## src/rtl/residual_extractor.sv

```systemverilog
// Block-averages a 12-bit ADC stream over 2^LOG2_N samples, subtracts a setpoint from the
// scaled mean and emits a saturated signed 16-bit residual with a one-cycle strobe per window.
module residual_extractor #(
  parameter int unsigned LOG2_N = 3,
  parameter int unsigned SHIFT  = 4
) (
  input  logic              i_clk,
  input  logic              i_reset_n,
  input  logic              i_clear,
  input  logic              i_sample_valid,
  input  logic [11:0]       i_sample,
  input  logic [15:0]       i_setpoint,
  output logic [15:0]       o_res,
  output logic              o_en,
  output logic              o_sat,
  output logic [LOG2_N-1:0] o_cnt
);

  localparam int unsigned AccW = 12 + LOG2_N;
  localparam int unsigned DiffW = 18;
  localparam logic [LOG2_N-1:0] CntLast = {LOG2_N{1'b1}};
  localparam logic signed [DiffW-1:0] ResMax = 18'sd32767;
  localparam logic signed [DiffW-1:0] ResMin = -18'sd32768;

  // Accumulator state
  logic [AccW-1:0]   r_acc;
  logic [LOG2_N-1:0] r_cnt;

  // Pipeline state
  logic [AccW-1:0]         r_sum;
  logic                    r_p1;
  logic signed [DiffW-1:0] r_diff;
  logic                    r_p2;

  // Output registers
  logic [15:0] r_res;
  logic        r_en;
  logic        r_sat;

  logic [AccW-1:0]         w_acc_sum;
  logic                    w_win_end;
  logic [11:0]             w_mean;
  logic [DiffW-1:0]        w_scaled;
  logic signed [DiffW-1:0] w_diff;
  logic                    w_sat_pos;
  logic                    w_sat_neg;

  assign w_acc_sum = r_acc + {{LOG2_N{1'b0}}, i_sample};
  // clear wins over a coincident sample, so no window end can be generated alongside it
  assign w_win_end = i_sample_valid && !i_clear && (r_cnt == CntLast);

  // Truncating mean: the upper 12 bits of the window sum
  assign w_mean    = r_sum[AccW-1:LOG2_N];
  assign w_scaled  = {{(DiffW - 12){1'b0}}, w_mean} << SHIFT;
  assign w_diff    = $signed(w_scaled) - $signed({2'b00, i_setpoint});

  assign w_sat_pos = (r_diff > ResMax);
  assign w_sat_neg = (r_diff < ResMin);

  always_ff @(posedge i_clk or negedge i_reset_n) begin
    if (!i_reset_n) begin
      r_acc <= '0;
      r_cnt <= '0;
      r_sum <= '0;
      r_p1  <= 1'b0;
    end else begin
      r_p1 <= w_win_end;
      if (i_clear) begin
        r_acc <= '0;
        r_cnt <= '0;
      end else if (i_sample_valid) begin
        if (r_cnt == CntLast) begin
          r_sum <= w_acc_sum;
          r_acc <= '0;
          r_cnt <= '0;
        end else begin
          r_acc <= w_acc_sum;
          r_cnt <= r_cnt + 1'b1;
        end
      end
    end
  end

  // Stage 1 samples the setpoint in the cycle after the window end
  always_ff @(posedge i_clk or negedge i_reset_n) begin
    if (!i_reset_n) begin
      r_diff <= '0;
      r_p2   <= 1'b0;
    end else begin
      r_p2 <= r_p1;
      if (r_p1) begin
        r_diff <= w_diff;
      end
    end
  end

  always_ff @(posedge i_clk or negedge i_reset_n) begin
    if (!i_reset_n) begin
      r_res <= '0;
      r_sat <= 1'b0;
      r_en  <= 1'b0;
    end else begin
      r_en <= r_p2;
      if (r_p2) begin
        if (w_sat_pos) begin
          r_res <= 16'h7fff;
          r_sat <= 1'b1;
        end else if (w_sat_neg) begin
          r_res <= 16'h8000;
          r_sat <= 1'b1;
        end else begin
          r_res <= r_diff[15:0];
          r_sat <= 1'b0;
        end
      end
    end
  end

  assign o_res = r_res;
  assign o_en  = r_en;
  assign o_sat = r_sat;
  assign o_cnt = r_cnt;

endmodule

```

## config.mk

```make
export PLATFORM = ihp-sg13g2
export DESIGN_NAME = residual_extractor
export DESIGN_NICKNAME = d
export VERILOG_FILES = /design/src/rtl/residual_extractor.sv
export SDC_FILE = /design/constraint.sdc
export NUM_CORES = 1
export LEC_CHECK = 0
export BUFFER_PORTS_ARGS = -buffer_cell sg13g2_buf_2
export CORE_MARGIN = 30
export CORE_UTILIZATION = 40
export CTS_CLUSTER_DIAMETER = 200
export CTS_CLUSTER_SIZE = 5
export DETAILED_ROUTE_END_ITERATION = 16
export SLEW_MARGIN = 20
export SYNTH_ARGS = -nofsm -noshare
export SYNTH_HDL_FRONTEND = slang
export SYNTH_SLANG_ARGS = --single-unit
```

## constraint.sdc

```tcl
create_clock -name i_clk -period 2.07 [get_ports i_clk]
set_input_delay 0.1035 -clock i_clk [delete_from_list [all_inputs] [get_ports i_clk]]
set_output_delay 0.1035 -clock i_clk [all_outputs]
set_load 0.01 [all_outputs]
```

After elaboration in Yosys (flattened, before gate mapping)
Index checks and enable logic that the tools add are counted.

operators by class
  shifts and indexed selects = 0
  multipliers = 0
  reductions and logical operators = 5
  equality and inequality tests = 1
  magnitude comparators = 2
  bitwise operators = 1
  divide/modulo/power cells = 0
  multiplexer cells = 10
  $add $sub $neg = 3

operators with widths
  cell                                                             count
  2-to-1 mux 15 bit                                                3
  2-to-1 mux 16 bit                                                2
  greater-than comparator 18 x 16 -> 1 bit, second input constant  1
  < comparator 18 x 16 -> 1 bit, second input constant             1
  subtractor 16 x 16 -> 17 bit                                     1
  adder 15 x 12 -> 15 bit                                          1
  2-to-1 mux 3 bit                                                 3
  adder 3 x 1 -> 3 bit, second input constant                      1
  == test 3 bit, second input constant                             1
  AND reduction 3 bit                                              1
  logical AND 1 bit                                                2
  2-to-1 mux 1 bit                                                 2
  nonzero test 2 bit                                               1
  logical NOT 1 bit                                                1
  inverter 1 bit                                                   1

storage, ports and cells
  output and inout port bits = 21
  bits of input ports = 32
  bits in latches = 0
  memories = 0
  bits in writable memories = 0
  bits in read-only memories = 0
  logic and storage cells = 31
  flip-flop bits (word level) = 71

Depth between registers and ports, before layout
Gate-level depths: netlist of run 1.

  depth in word-level cells = 4
  depth in mapped cells = 13
  depth with buffers taken out = 11

Worst setup path before layout of run 1
OpenSTA, ideal clock, no wires.

  path kind = reg2reg
  start = reg r_acc[6]
  end = reg r_acc[13]
  setup slack = 450 ps
  required time = 1951 ps
  clock period less this slack = 1620 ps
  setup time = 119 ps
  buffers on the path = 1
  cell stages (with the launch flop) = 12
  arrival time = 1501 ps
  cells stage by stage = dfrbpq_1 -> or2_1 -> buf_2 -> nand3_1 -> a221oi_1 -> nor4_1 -> nor3_2 -> a221oi_1 -> a21oi_2 -> nand2_1 -> a21o_1 -> a21o_1

between the ends
  cells in the longest elaborated chain, start to end = 4

ends and longest elaborated chain
  item                     line  text
  start, declared          26    logic [AccW-1:0] r_acc;
  start signal, assigned   77    r_acc <= w_acc_sum;
  adder 15 x 12 -> 15 bit  48    assign w_acc_sum = r_acc + {{LOG2_N{1'b0}}, i_sample};
  2-to-1 mux 15 bit        72    if (r_cnt == CntLast) begin
  2-to-1 mux 15 bit        71    end else if (i_sample_valid) begin
  2-to-1 mux 15 bit        68    if (i_clear) begin

No other way between the ends. The select of a mux whose other input is x is not followed.
A chain may end at the register's enable or synchronous reset.

Worst setup path in the final report of run 1
  start = in i_setpoint[0]
  end = reg r_diff[14]

between the ends
  cells in the longest elaborated chain, start to end = 1

ends and longest elaborated chain
  item                          line  text
  start, declared               12    input logic [15:0] i_setpoint,
  subtractor 16 x 16 -> 17 bit  55    assign w_diff = $signed(w_scaled) - $signed({2'b00, i_setpoint});
  end signal, assigned          92    r_diff <= w_diff;
  end, declared                 32    logic signed [DiffW-1:0] r_diff;

No other way between the ends.

==> results of run 1 <==
==> report_power, final <==
group	switching, mW	total (mW)	internal [mW]
Combinational	0.193	0.353	0.159
Sequential	0.0453	1.86	1.81
Clock	0.394	0.995	0.600
==> cells in the mapped netlist, drive strengths merged (15+ instances only) <==
| cell | count | share of area, % |
|---|---|---|
| dfrbpq | 67 | 45 |
| a21oi | 55 | 7.2 |
| nand2 | 49 | 4.9 |
| o21ai | 44 | 5.4 |
| nor2 | 34 | 3.4 |
| inv | 33 | 2.4 |
| xnor2 | 32 | 6.3 |
| buf | 31 | 3.1 |
| mux2 | 19 | 4.7 |
| nand2b | 19 | 2.4 |
| nand3 | 17 | 2.1 |
| xor2 | 15 | 3.0 |
==> how the worst max path moves through the flow <==
stage	to	slack (ns)	depth (start not counted)
6_report	r_diff[14]	0.22	13
3_5_place_dp	r_acc[13]	0.26	10
3_3_place_gp	r_diff[14]	0.33	12
2_1_floorplan	r_acc[13]	0.45	11
5_1_grt	r_acc[14]	0.06	10
4_1_cts	r_acc[13]	0.24	10
==> area by class of cell <==
class,count,area [um2],share of cell area [%]
repair buffers,89,804,9.56
clock inverters,13,70.8,0.842
multi-input cells,353,3680,43.8
clock buffers,17,392,4.66
inverters,33,180,2.14
flip-flops and latches,67,3280,39.0
==> metal layers <==
metal	share of wire (%)	global-route usage, %
Metal5	0	0
Metal3	43	7.39
Metal4	1.9	0.0683
Metal2	55	11.6
==> worst max-delay path: stages <==
cell	delay, ns
dlygate4sd3_1	0.36
buf_2	0.10
nor4_2	0.19
a221oi_1	0.08
or4_1	0.25
a21oi_2	0.09
nor4_1	0.08
nor4_2	0.25
a22oi_1	0.14
nor2_2	0.10
a21oi_2	0.09
xor2_1	0.11
mux2_1	0.12
==> metrics by stage <==
step | instance area [um2] | utilization [%] | cells
after floorplan | 7370 | - | 484
after global placement | 7830 | 43.7 | 535
after detailed placement | 7830 | 43.7 | 535
after CTS | 8410 | 47.0 | 572
after global routing | 8410 | 47.0 | 572
final | 8410 | 47.0 | 572
==> cell families after synthesis <==
logic type                after synthesis  synth area share (%)
and+or+nand+nor                       164                  19.3
AOI/OAI and AO/OA                     123                  16.7
DFF                                    67                  44.5
buffers and inverters                  64                  5.54
xor gates and xnor gates               47                  9.26
muxes                                  19                  4.68
==> registers in the layout, indices dropped and copies added, names as in the netlist <==
name	flops
r_acc	15
r_p2	1
r_sum	12
r_diff	17
o_cnt	3
o_sat	1
o_en	1
o_res	16
r_p1	1
==> summary.md, run 1 <==
| Metric | Value |
|---|---|
| Outcome | complete, but fails checks |
| Failing checks | max-fanout violations |
| Unique masters post-synth | 33 |
| PostCTS Resize Cnt | 0 |
| Clk buf depth | 2 |
| Main synth FF type | dfrbpq_1 |
| Via density | 5.93 |
| Die Y | 196 um |
| GRT overflow | 0 |
| Critical path endpoint category | flop |
| Wl on Metal2 | 7230 um |
| Reg2Reg Setup Slack | 0.22 ns |
| Pre-CTS setup slack | 0.256 ns |
| Initial antenna violation count | 0 |
| Fmax | 540 MHz |
| CTS Hold Bufs | 7 |
| Seq/Total Area, Yosys | 44.5% |
| Setup TNS | 0 ns |
| Synth Register Bits | 67 |
| ANT nets after route | 0 |
| Worst clock skew | 0.00837 ns |
| N_diodes | 0 |
| Least-Margin Pin Slew | 0.235 ns |
| Slew Limit Headroom | 90.6% |
| H-tree Lvls | 4 |
| Top-Level Pins | 53 |
| Metal4 wire len | 249 um |
| IO buf count | 52 |
| Final hold violations | 0 |
| DRT Pass-1 Iters | 4 |
| Final Power | 3.21 mW |
| Most frequent cells in the layout | 67 x dfrbpq_1, 52 x buf_2, 49 x a21oi_1, 48 x nand2_1, 46 x inv_1 |
| Worst-case hold slack | 0.0262 ns |
| Crit-path max FO | 5 |
| VDD IR-drop max | 0.00576 V |
| Total number of vias | 3,390 |
| RSZ-0062 raised after global routing | false |
| Net Count, Synth | 516 |
| Initial drt markers | 180 |
| Share of layout cells above drive strength 1 | 14.3% |
| Area Overhead vs Synth | 14.1% |
| Global-route wire length before repair | 21,000 um |
| Largest net degree at the start of global routing | 17 |
| Row cnt | 35 |
| Most common cell after layout, fill and taps aside | dfrbpq_1 |
| Routed len/inst | 23.0 um |
| Worst r2r src | r_acc[0] |
| PwrDens | 381 mW/mm2 |
| # DRC | 0 |
| Final worst slack | 0.219 ns |
| Post-Syn Instances | 484 |
| Crit path time final | 1.85 ns |
| Post-DP HPWL | 10,300 um |
| Period Utilization, post-route | 89.4% |
| NumNets Final | 593 |
| Crit path launch | i_setpoint[0] |
| Mapped Area | 0.00737 mm2 |
| Number of global-route vias before repair | 3,415 |
| Starting Density | 41.2% |
| CTS tree | built |
| Leak | 637 nW |
| Setup CP Type | in -> reg |
| Max-cap violations | 0 |
| Post-CTS setup buffers | 0 |
| Worst hold path type | in -> async |
| Reg-to-reg endpoint | r_acc[13] |
| Overall routed net length | 13,200 um |
| Clk Latency, worst-skew pair | 0.33 ns |
| Die Span X | 196 um |
| # fillers | 1,071 |
| Root buffer cell | buf_4 |
| CP required | 2.28 ns |
| Pins Over Slew Limit | 0 |
| # setup viols final | 0 |
| DIE AREA | 0.0383 mm2 |
| Reg clk slew, reported paths | 0.03 ns |
| Core area | 0.0179 mm2 |
| Clk sinks | 67 |
| Global placer's final weighted congestion | 0.514 |
| CP startpoint kind | primary input |
| Avg Cell Area, Syn | 15.2 um2 |
| Max-fanout violation count | 1 |
| DR WL Metal3 | 5690 um |
| Gr usage total | 4.66% |
| CTS Buf Count | 17 |
| YS warnings | 1 |
| Crit path DAT | 2.06 ns |
| N_taps | 0 |
| Length in cells of the worst reg-to-reg path | 11 |
(Power assumes the default switching activity.)
==> run 2: changes to the inputs <==
--- a/config.mk
+++ b/config.mk
@@ -6,6 +6,7 @@
 export NUM_CORES = 1
 export LEC_CHECK = 0
 export BUFFER_PORTS_ARGS = -buffer_cell sg13g2_buf_2
+export CORE_ASPECT_RATIO = 2
 export CORE_MARGIN = 30
 export CORE_UTILIZATION = 40
 export CTS_CLUSTER_DIAMETER = 200
==> constraint.sdc (replaced) <==
create_clock -name i_clk -period 2.1 [get_ports i_clk]
set_input_delay 0.105 -clock i_clk [delete_from_list [all_inputs] [get_ports i_clk]]
set_output_delay 0.105 -clock i_clk [all_outputs]
set_load 0.01 [all_outputs]
==> summary.md, run 2 (synthesis gave the netlist of run 1 again) <==
| Metric | Value |
|---|---|
| CTS tree | built (unchanged) |
| Reg clk slew, reported paths | 0.03 ns (about the same) |
| Die Span X | 156 um (was 196 um) |
| NumNets Final | 586 (was 593) |
| GRT Metal3 Usage | 6.52% (was 7.39%) |
| CTS Buf Count | 17 (unchanged) |
| Period Utilization, post-route | 89.0% |
| Global-route wire length before repair | 20,700 um (was 21,000 um) |
| Max-fanout violation count | 1 (unchanged) |
| Least-Margin Pin Slew | 0.245 ns (was 0.235 ns) |
| Outcome | complete, but fails checks (unchanged) |
| Pins Over Slew Limit | 0 (unchanged) |
| Worst hold path type | in -> reg (was in -> async) |
| Layout Cells excl Fill | 565 (was 572) |
| Worst clock skew | 0.00878 ns (was 0.00837 ns) |
| Final core utilization | 48.0% (was 47.0%) |
| Gr usage total | 4.69% (was 4.66%) |
| Routed len/inst | 23.2 um (was 23.0 um) |
| Die Y | 252 um (was 196 um) |
| Crit path time final | 1.87 ns |
| PwrDens | 438 mW/mm2 (was 381 mW/mm2) |
| Metal2 global-route usage | 12.9% (was 11.6%) |
| IO buf count | 52 (unchanged) |
| GRT overflow | 0 (unchanged) |
| Leak | 643 nW (was 637 nW) |
| DRT Pass-1 Iters | 4 (unchanged) |
| Setup TNS | 0 ns (unchanged) |
| Reg2Reg Setup Slack | 0.23 ns (was 0.22 ns) |
| Clk Latency, worst-skew pair | 0.29 ns (was 0.33 ns) |
| Post-DP HPWL | 10,500 um (was 10,300 um) |
| Largest net degree at the start of global routing | 17 (unchanged) |
| Starting Density | 40.8% (was 41.2%) |
| Slew Limit Headroom | 90.2% (was 90.6%) |
| Critical path endpoint category | flop (unchanged) |
| Core area | 0.0181 mm2 (was 0.0179 mm2) |
| Global routing Metal4 resource utilization | 0.0350% (was 0.0683%) |
| Post-CTS setup buffers | 0 (unchanged) |
| Row cnt | 50 (was 35) |
| Most common cell after layout, fill and taps aside | dfrbpq_1 (unchanged) |
| Worst r2r src | r_acc[6] (was r_acc[0]) |
| Most frequent cells in the layout | 67 x dfrbpq_1, 52 x buf_2, 49 x a21oi_1, 48 x nand2_1, 46 x inv_1 (unchanged) |
| Initial antenna violation count | 0 (unchanged) |
| DIE AREA | 0.0393 mm2 (was 0.0383 mm2) |
| Final worst slack | 0.232 ns (was 0.219 ns) |
| Root buffer cell | buf_8 (was buf_4) |
| Fmax | 535 MHz |
| Share of layout cells above drive strength 1 | 14.7% (was 14.3%) |
| Area Overhead vs Synth | 17.6% (was 14.1%) |
| Reg area | 0.00328 mm2 (unchanged) |
| CP required | 2.28 ns (about the same) |
| H-tree Lvls | 4 (unchanged) |
| Failing checks | max-fanout violations (unchanged) |
| Global placer's final weighted congestion | 0.496 (was 0.514) |
| Clk buf depth | 2 (unchanged) |
| Via density | 5.90 (was 5.93) |
| Initial drt markers | 153 (was 180) |
| Final hold violations | 0 (unchanged) |
| # fillers | 1,046 (was 1,071) |
| Hold Startpoint | i_setpoint[0] |
| Length in cells of the worst reg-to-reg path | 10 (was 11) |
| N_diodes | 0 (unchanged) |
| Dpl cells | 534 (was 535) |
| Number of global-route vias before repair | 3,216 (was 3,415) |
| Final Power | 3.79 mW (was 3.21 mW) |
| Max reg flops | 17 (unchanged) |
| ANT nets after route | 0 (unchanged) |
| Hold path cells | 3 |
| # DRC | 0 (unchanged) |
| Top Usage Layer GRT | Metal2 (unchanged) |
| Most flops, register | r_diff (unchanged) |
| CP startpoint kind | flop (was primary input) |
| Clk sinks | 67 (unchanged) |
| Placed Area | 0.00783 mm2 (unchanged) |
| Crit-path max FO | 7 (was 5) |
| Worst-case hold slack | 0.0207 ns (was 0.0262 ns) |
| Reg-to-reg endpoint | r_acc[13] (unchanged) |
| Top-Level Pins | 53 (unchanged) |
| # setup viols final | 0 (unchanged) |
| Overall routed net length | 13,100 um (was 13,200 um) |
| PostCTS Resize Cnt | 0 (unchanged) |
| N_taps | 0 (unchanged) |
| Pre-CTS setup slack | 0.261 ns (was 0.256 ns) |
| Crit path DAT | 2.04 ns (was 2.06 ns) |
| Total number of vias | 3,331 (was 3,390) |
| Setup CP Type | reg -> reg (was in -> reg) |
| Hold Path End | r_diff[0] |
| Max-cap violations | 0 (unchanged) |
| VDD IR-drop max | 0.00532 V (was 0.00576 V) |
| RSZ-0062 raised after global routing | false (unchanged) |
| Area of the multi-input gates | 0.00368 mm2 (unchanged) |
| Post-route cell area | 0.00867 mm2 (was 0.00841 mm2) |
==> run 2: cell types whose count changed in the layout (fill, tap and decap cells not counted) <==
cell / previous run / this run
buf_16: 0 / 16
buf_8: 16 / 1
dlygate4sd3_1: 7 / 1
buf_1: 30 / 28
==> run 2: routing by layer <==
| metal | vias to the layer above | wire, um |
|---|---|---|
| Metal1 | 1839 | - |
| Metal2 | 1422 | 7650 |
| Metal3 | 70 | 5160 |
| Metal5 | - | 0 |
| Metal4 | 0 | 306 |
==> run 2: timing repair <==
item                                    CTS  global route
endpoints found under the setup margin    0             0
hold endpoints to repair                  4             0
hold buffers                              1             0
==> run 2: where the power goes <==
group / switching [mW] / total [mW] / internal, mW
clock: 0.461 / 1.62 / 1.16
sequential: 0.0448 / 1.83 / 1.79
combinational: 0.191 / 0.343 / 0.151
==> run 2: worst max path at each step <==
stage | startpoint | end | slack, ns | cells after the start
6_report | r_acc[6] | r_acc[13] | 0.23 | 10
5_1_grt | r_acc[0] | r_acc[13] | 0.11 | 11
4_1_cts | r_acc[6] | r_acc[13] | 0.27 | 10
3_5_place_dp | r_acc[6] | r_acc[13] | 0.26 | 10
3_3_place_gp | i_setpoint[1] | r_diff[14] | 0.32 | 12
2_1_floorplan | r_acc[6] | r_acc[13] | 0.48 | 11
==> run 2: cell type report <==
class | count | area share (%)
clock inverters | 13 | 0.816
flip-flops and latches | 67 | 37.9
multi-input cells | 353 | 42.5
inverters | 33 | 2.07
clock buffers | 17 | 8.65
repair buffers | 82 | 8.14
==> run 2: worst max-delay path: stages, from the launching register on <==
cell and delay, ns:
dfrbpq_1 0.22, or2_1 0.17, nand3_1 0.13, a221oi_1 0.23, nor4_1 0.12, nor3_2 0.23
a221oi_1 0.15, a21oi_2 0.14, nand2_1 0.13, a21o_1 0.14, a21o_1 0.11
==> run 3: changes to the inputs <==
--- a/config.mk
+++ b/config.mk
@@ -12,6 +12,7 @@
 export CTS_CLUSTER_DIAMETER = 200
 export CTS_CLUSTER_SIZE = 5
 export DETAILED_ROUTE_END_ITERATION = 16
+export PLACE_DENSITY = 0.59
 export SLEW_MARGIN = 20
 export SYNTH_ARGS = -nofsm -noshare
 export SYNTH_HDL_FRONTEND = slang
==> summary.md, run 3 (synthesis gave the netlist of run 1 again) <==
| Metric | Value |
|---|---|
| # fillers | 1,065 (was 1,046) |
| Least-Margin Pin Slew | 0.276 ns (was 0.245 ns) |
| Metal4 wire len | 462 um (was 306 um) |
| Wl on Metal2 | 7430 um (was 7650 um) |
| Share of layout cells above drive strength 1 | 14.4% (was 14.7%) |
| Pins Over Slew Limit | 0 (unchanged) |
| Reg clk slew, reported paths | 0.03 ns (about the same) |
| Most frequent cells in the layout | 67 x dfrbpq_1, 52 x buf_2, 49 x a21oi_1, 48 x nand2_1, 46 x inv_1 (unchanged) |
| Post-CTS setup buffers | 0 (unchanged) |
| Slew Limit Headroom | 89.0% (was 90.2%) |
| RSZ-0062 raised after global routing | false (unchanged) |
| Layout Cells excl Fill | 570 (was 565) |
| DIE AREA | 0.0393 mm2 (unchanged) |
| CP required | 2.28 ns (about the same) |
| Clk Latency, worst-skew pair | 0.30 ns (was 0.29 ns) |
| Post-route cell area | 0.00871 mm2 (was 0.00867 mm2) |
| DRT Pass-1 Iters | 4 (unchanged) |
| Setup CP Type | in -> reg (was reg -> reg) |
| GRT overflow | 0 (unchanged) |
| Max-cap violations | 0 (unchanged) |
| Buf+Inv Stages, Crit Path | 2 (was 0) |
| Core area | 0.0181 mm2 (unchanged) |
| Outcome | complete, but fails checks (unchanged) |
| Slowest-stage cell, CP | dlygate4sd3_1 (was a221oi_1) |
| Fmax | 525 MHz (was 535 MHz) |
| Top-Level Pins | 53 (unchanged) |
| Reg area | 0.00328 mm2 (unchanged) |
| Crit path DAT | 2.08 ns (was 2.04 ns) |
| Area of the multi-input gates | 0.00368 mm2 (unchanged) |
| Failing checks | max-fanout violations (unchanged) |
| PwrDens | 435 mW/mm2 (was 438 mW/mm2) |
| NumNets Final | 591 (was 586) |
| Global placer's final weighted congestion | 0.504 (was 0.496) |
| CTS tree | built (unchanged) |
| Top Family by Delay on Critical Path | simple AND/OR/NAND/NOR gates (unchanged) |
| Initial drt markers | 138 (was 153) |
| Max reg flops | 17 (unchanged) |
| Period Utilization, post-route | 90.6% (was 89.0%) |
| Die Span X | 156 um (unchanged) |
| VDD IR-drop max | 0.00523 V (was 0.00532 V) |
| Worst hold path type | in -> reg (unchanged) |
| Global-route wire length before repair | 20,700 um (about the same) |
| Setup TNS | 0 ns (unchanged) |
| Final core utilization | 48.3% (was 48.0%) |
| Crit-path max FO | 5 (was 7) |
| Placed Area | 0.00785 mm2 (was 0.00783 mm2) |
| IO buf count | 52 (unchanged) |
| Routed len/inst | 23.1 um (was 23.2 um) |
| Via density | 5.88 (was 5.90) |
| Total number of vias | 3,352 (was 3,331) |
| Crit path time final | 1.90 ns (was 1.87 ns) |
| Critical path endpoint category | flop (unchanged) |
| Number of global-route vias before repair | 3,315 (was 3,216) |
| Area Overhead vs Synth | 18.2% (was 17.6%) |
| H-tree Lvls | 4 (unchanged) |
| Initial antenna violation count | 0 (unchanged) |
| Clk buf depth | 2 (unchanged) |
| Dpl cells | 537 (was 534) |
| Largest net degree at the start of global routing | 17 (unchanged) |
| CTS Buf Count | 17 (unchanged) |
| # DRC | 0 (unchanged) |
| Starting Density | 40.8% (unchanged) |
| Gr usage total | 4.73% (was 4.69%) |
| # setup viols final | 0 (unchanged) |
| Max-fanout violation count | 1 (unchanged) |
| Clk sinks | 67 (unchanged) |
| N_taps | 0 (unchanged) |
| Row cnt | 50 (unchanged) |
| ANT nets after route | 0 (unchanged) |
| Die Y | 252 um (unchanged) |
| CP startpoint kind | primary input (was flop) |
| Worst path max stage delay | 0.37 ns (was 0.23 ns) |
| Cell Chain, Critical Path | dlygate4sd3_1, buf_2, nor4_2, a221oi_1, or4_1, a21oi_2, nor4_1, nor4_2, a22oi_1, nor2_2, a21oi_2, xor2_1, mux2_1 (was or2_1, nand3_1, a221oi_1, nor4_1, nor3_2, a221oi_1, a21oi_2, nand2_1, a21o_1, a21o_1) |
| Most flops, register | r_diff (unchanged) |
| Worst clock skew | 0.0126 ns (was 0.00878 ns) |
| Overall routed net length | 13,100 um (about the same) |
| Final hold violations | 0 (unchanged) |
| Post-DP HPWL | 10,700 um (was 10,500 um) |
| DR WL Metal3 | 5230 um (was 5160 um) |
| Root buffer cell | buf_8 (unchanged) |
| Leak | 634 nW (was 643 nW) |
| Most common cell after layout, fill and taps aside | dfrbpq_1 (unchanged) |
| N_diodes | 0 (unchanged) |
## run 3: cell count changes in the layout (fill, tap and decap cells not counted), sizes merged
| cell | change |
|---|---|
| buf | +3 |
| dlygate4sd3 | +2 |
## run 3: metal layers
metal   vias to the layer above  global-route usage (%)  share of wire [%]
Metal4                        3                   0.175                3.5
Metal2                     1435                    12.7                 57
Metal5                        -                       0               0.14
Metal1                     1849                       -                  -
Metal3                       65                    6.79                 40
## run 3: per-stage QoR
step | hold WS [ns] | power, mW | setup slack [ns]
after floorplan | 0.191 | 2.08 | 0.480
after global routing | 0.0106 | 3.92 | 0.0567
final | 0.0282 | 3.79 | 0.197
after CTS | 0.0209 | 3.82 | 0.199
after global placement | 0.249 | 2.18 | 0.314
after detailed placement | 0.246 | 2.19 | 0.249
## run 3: what timing repair did
action,in CTS,in global routing
hold buffers,2,1
resized for setup,0,0
endpoints found under the hold margin,5,1
## run 3: final timing paths
path / end / cells past startpoint / slack, ns / from
max in group asynchronous: r_diff[5] / 3 / 1.51 / i_reset_n
min in group asynchronous: r_acc[9] / 1 / 0.05 / i_reset_n
max: r_diff[14] / 13 / 0.20 / i_setpoint[0]
max reg2reg: r_acc[13] / 10 / 0.26 / r_acc[6]
min reg2reg: o_en / 0 / 0.25 / r_p2
min: r_diff[16] / 3 / 0.03 / i_setpoint[15]
## run 3: area by class of cell
type,instances,share of cell area [%]
clock buffer,17,8.60
clock inverter,13,0.812
inverter,33,2.06
multi-input combinational,353,42.2
sequential,67,37.7
timing repair buffer,87,8.64
## run 3: where the power goes
part | switching [mW] | internal (mW) | total (mW)
sequential | 0.0433 | 1.79 | 1.83
combinational | 0.195 | 0.154 | 0.348
clock | 0.452 | 1.16 | 1.61
## run 3: worst register-to-register path: cells and delay by family (launching register included)
kind | cells | stage delay (ns)
simple gates | 5 | 0.75
compound gates | 5 | 0.76
flops | 1 | 0.22
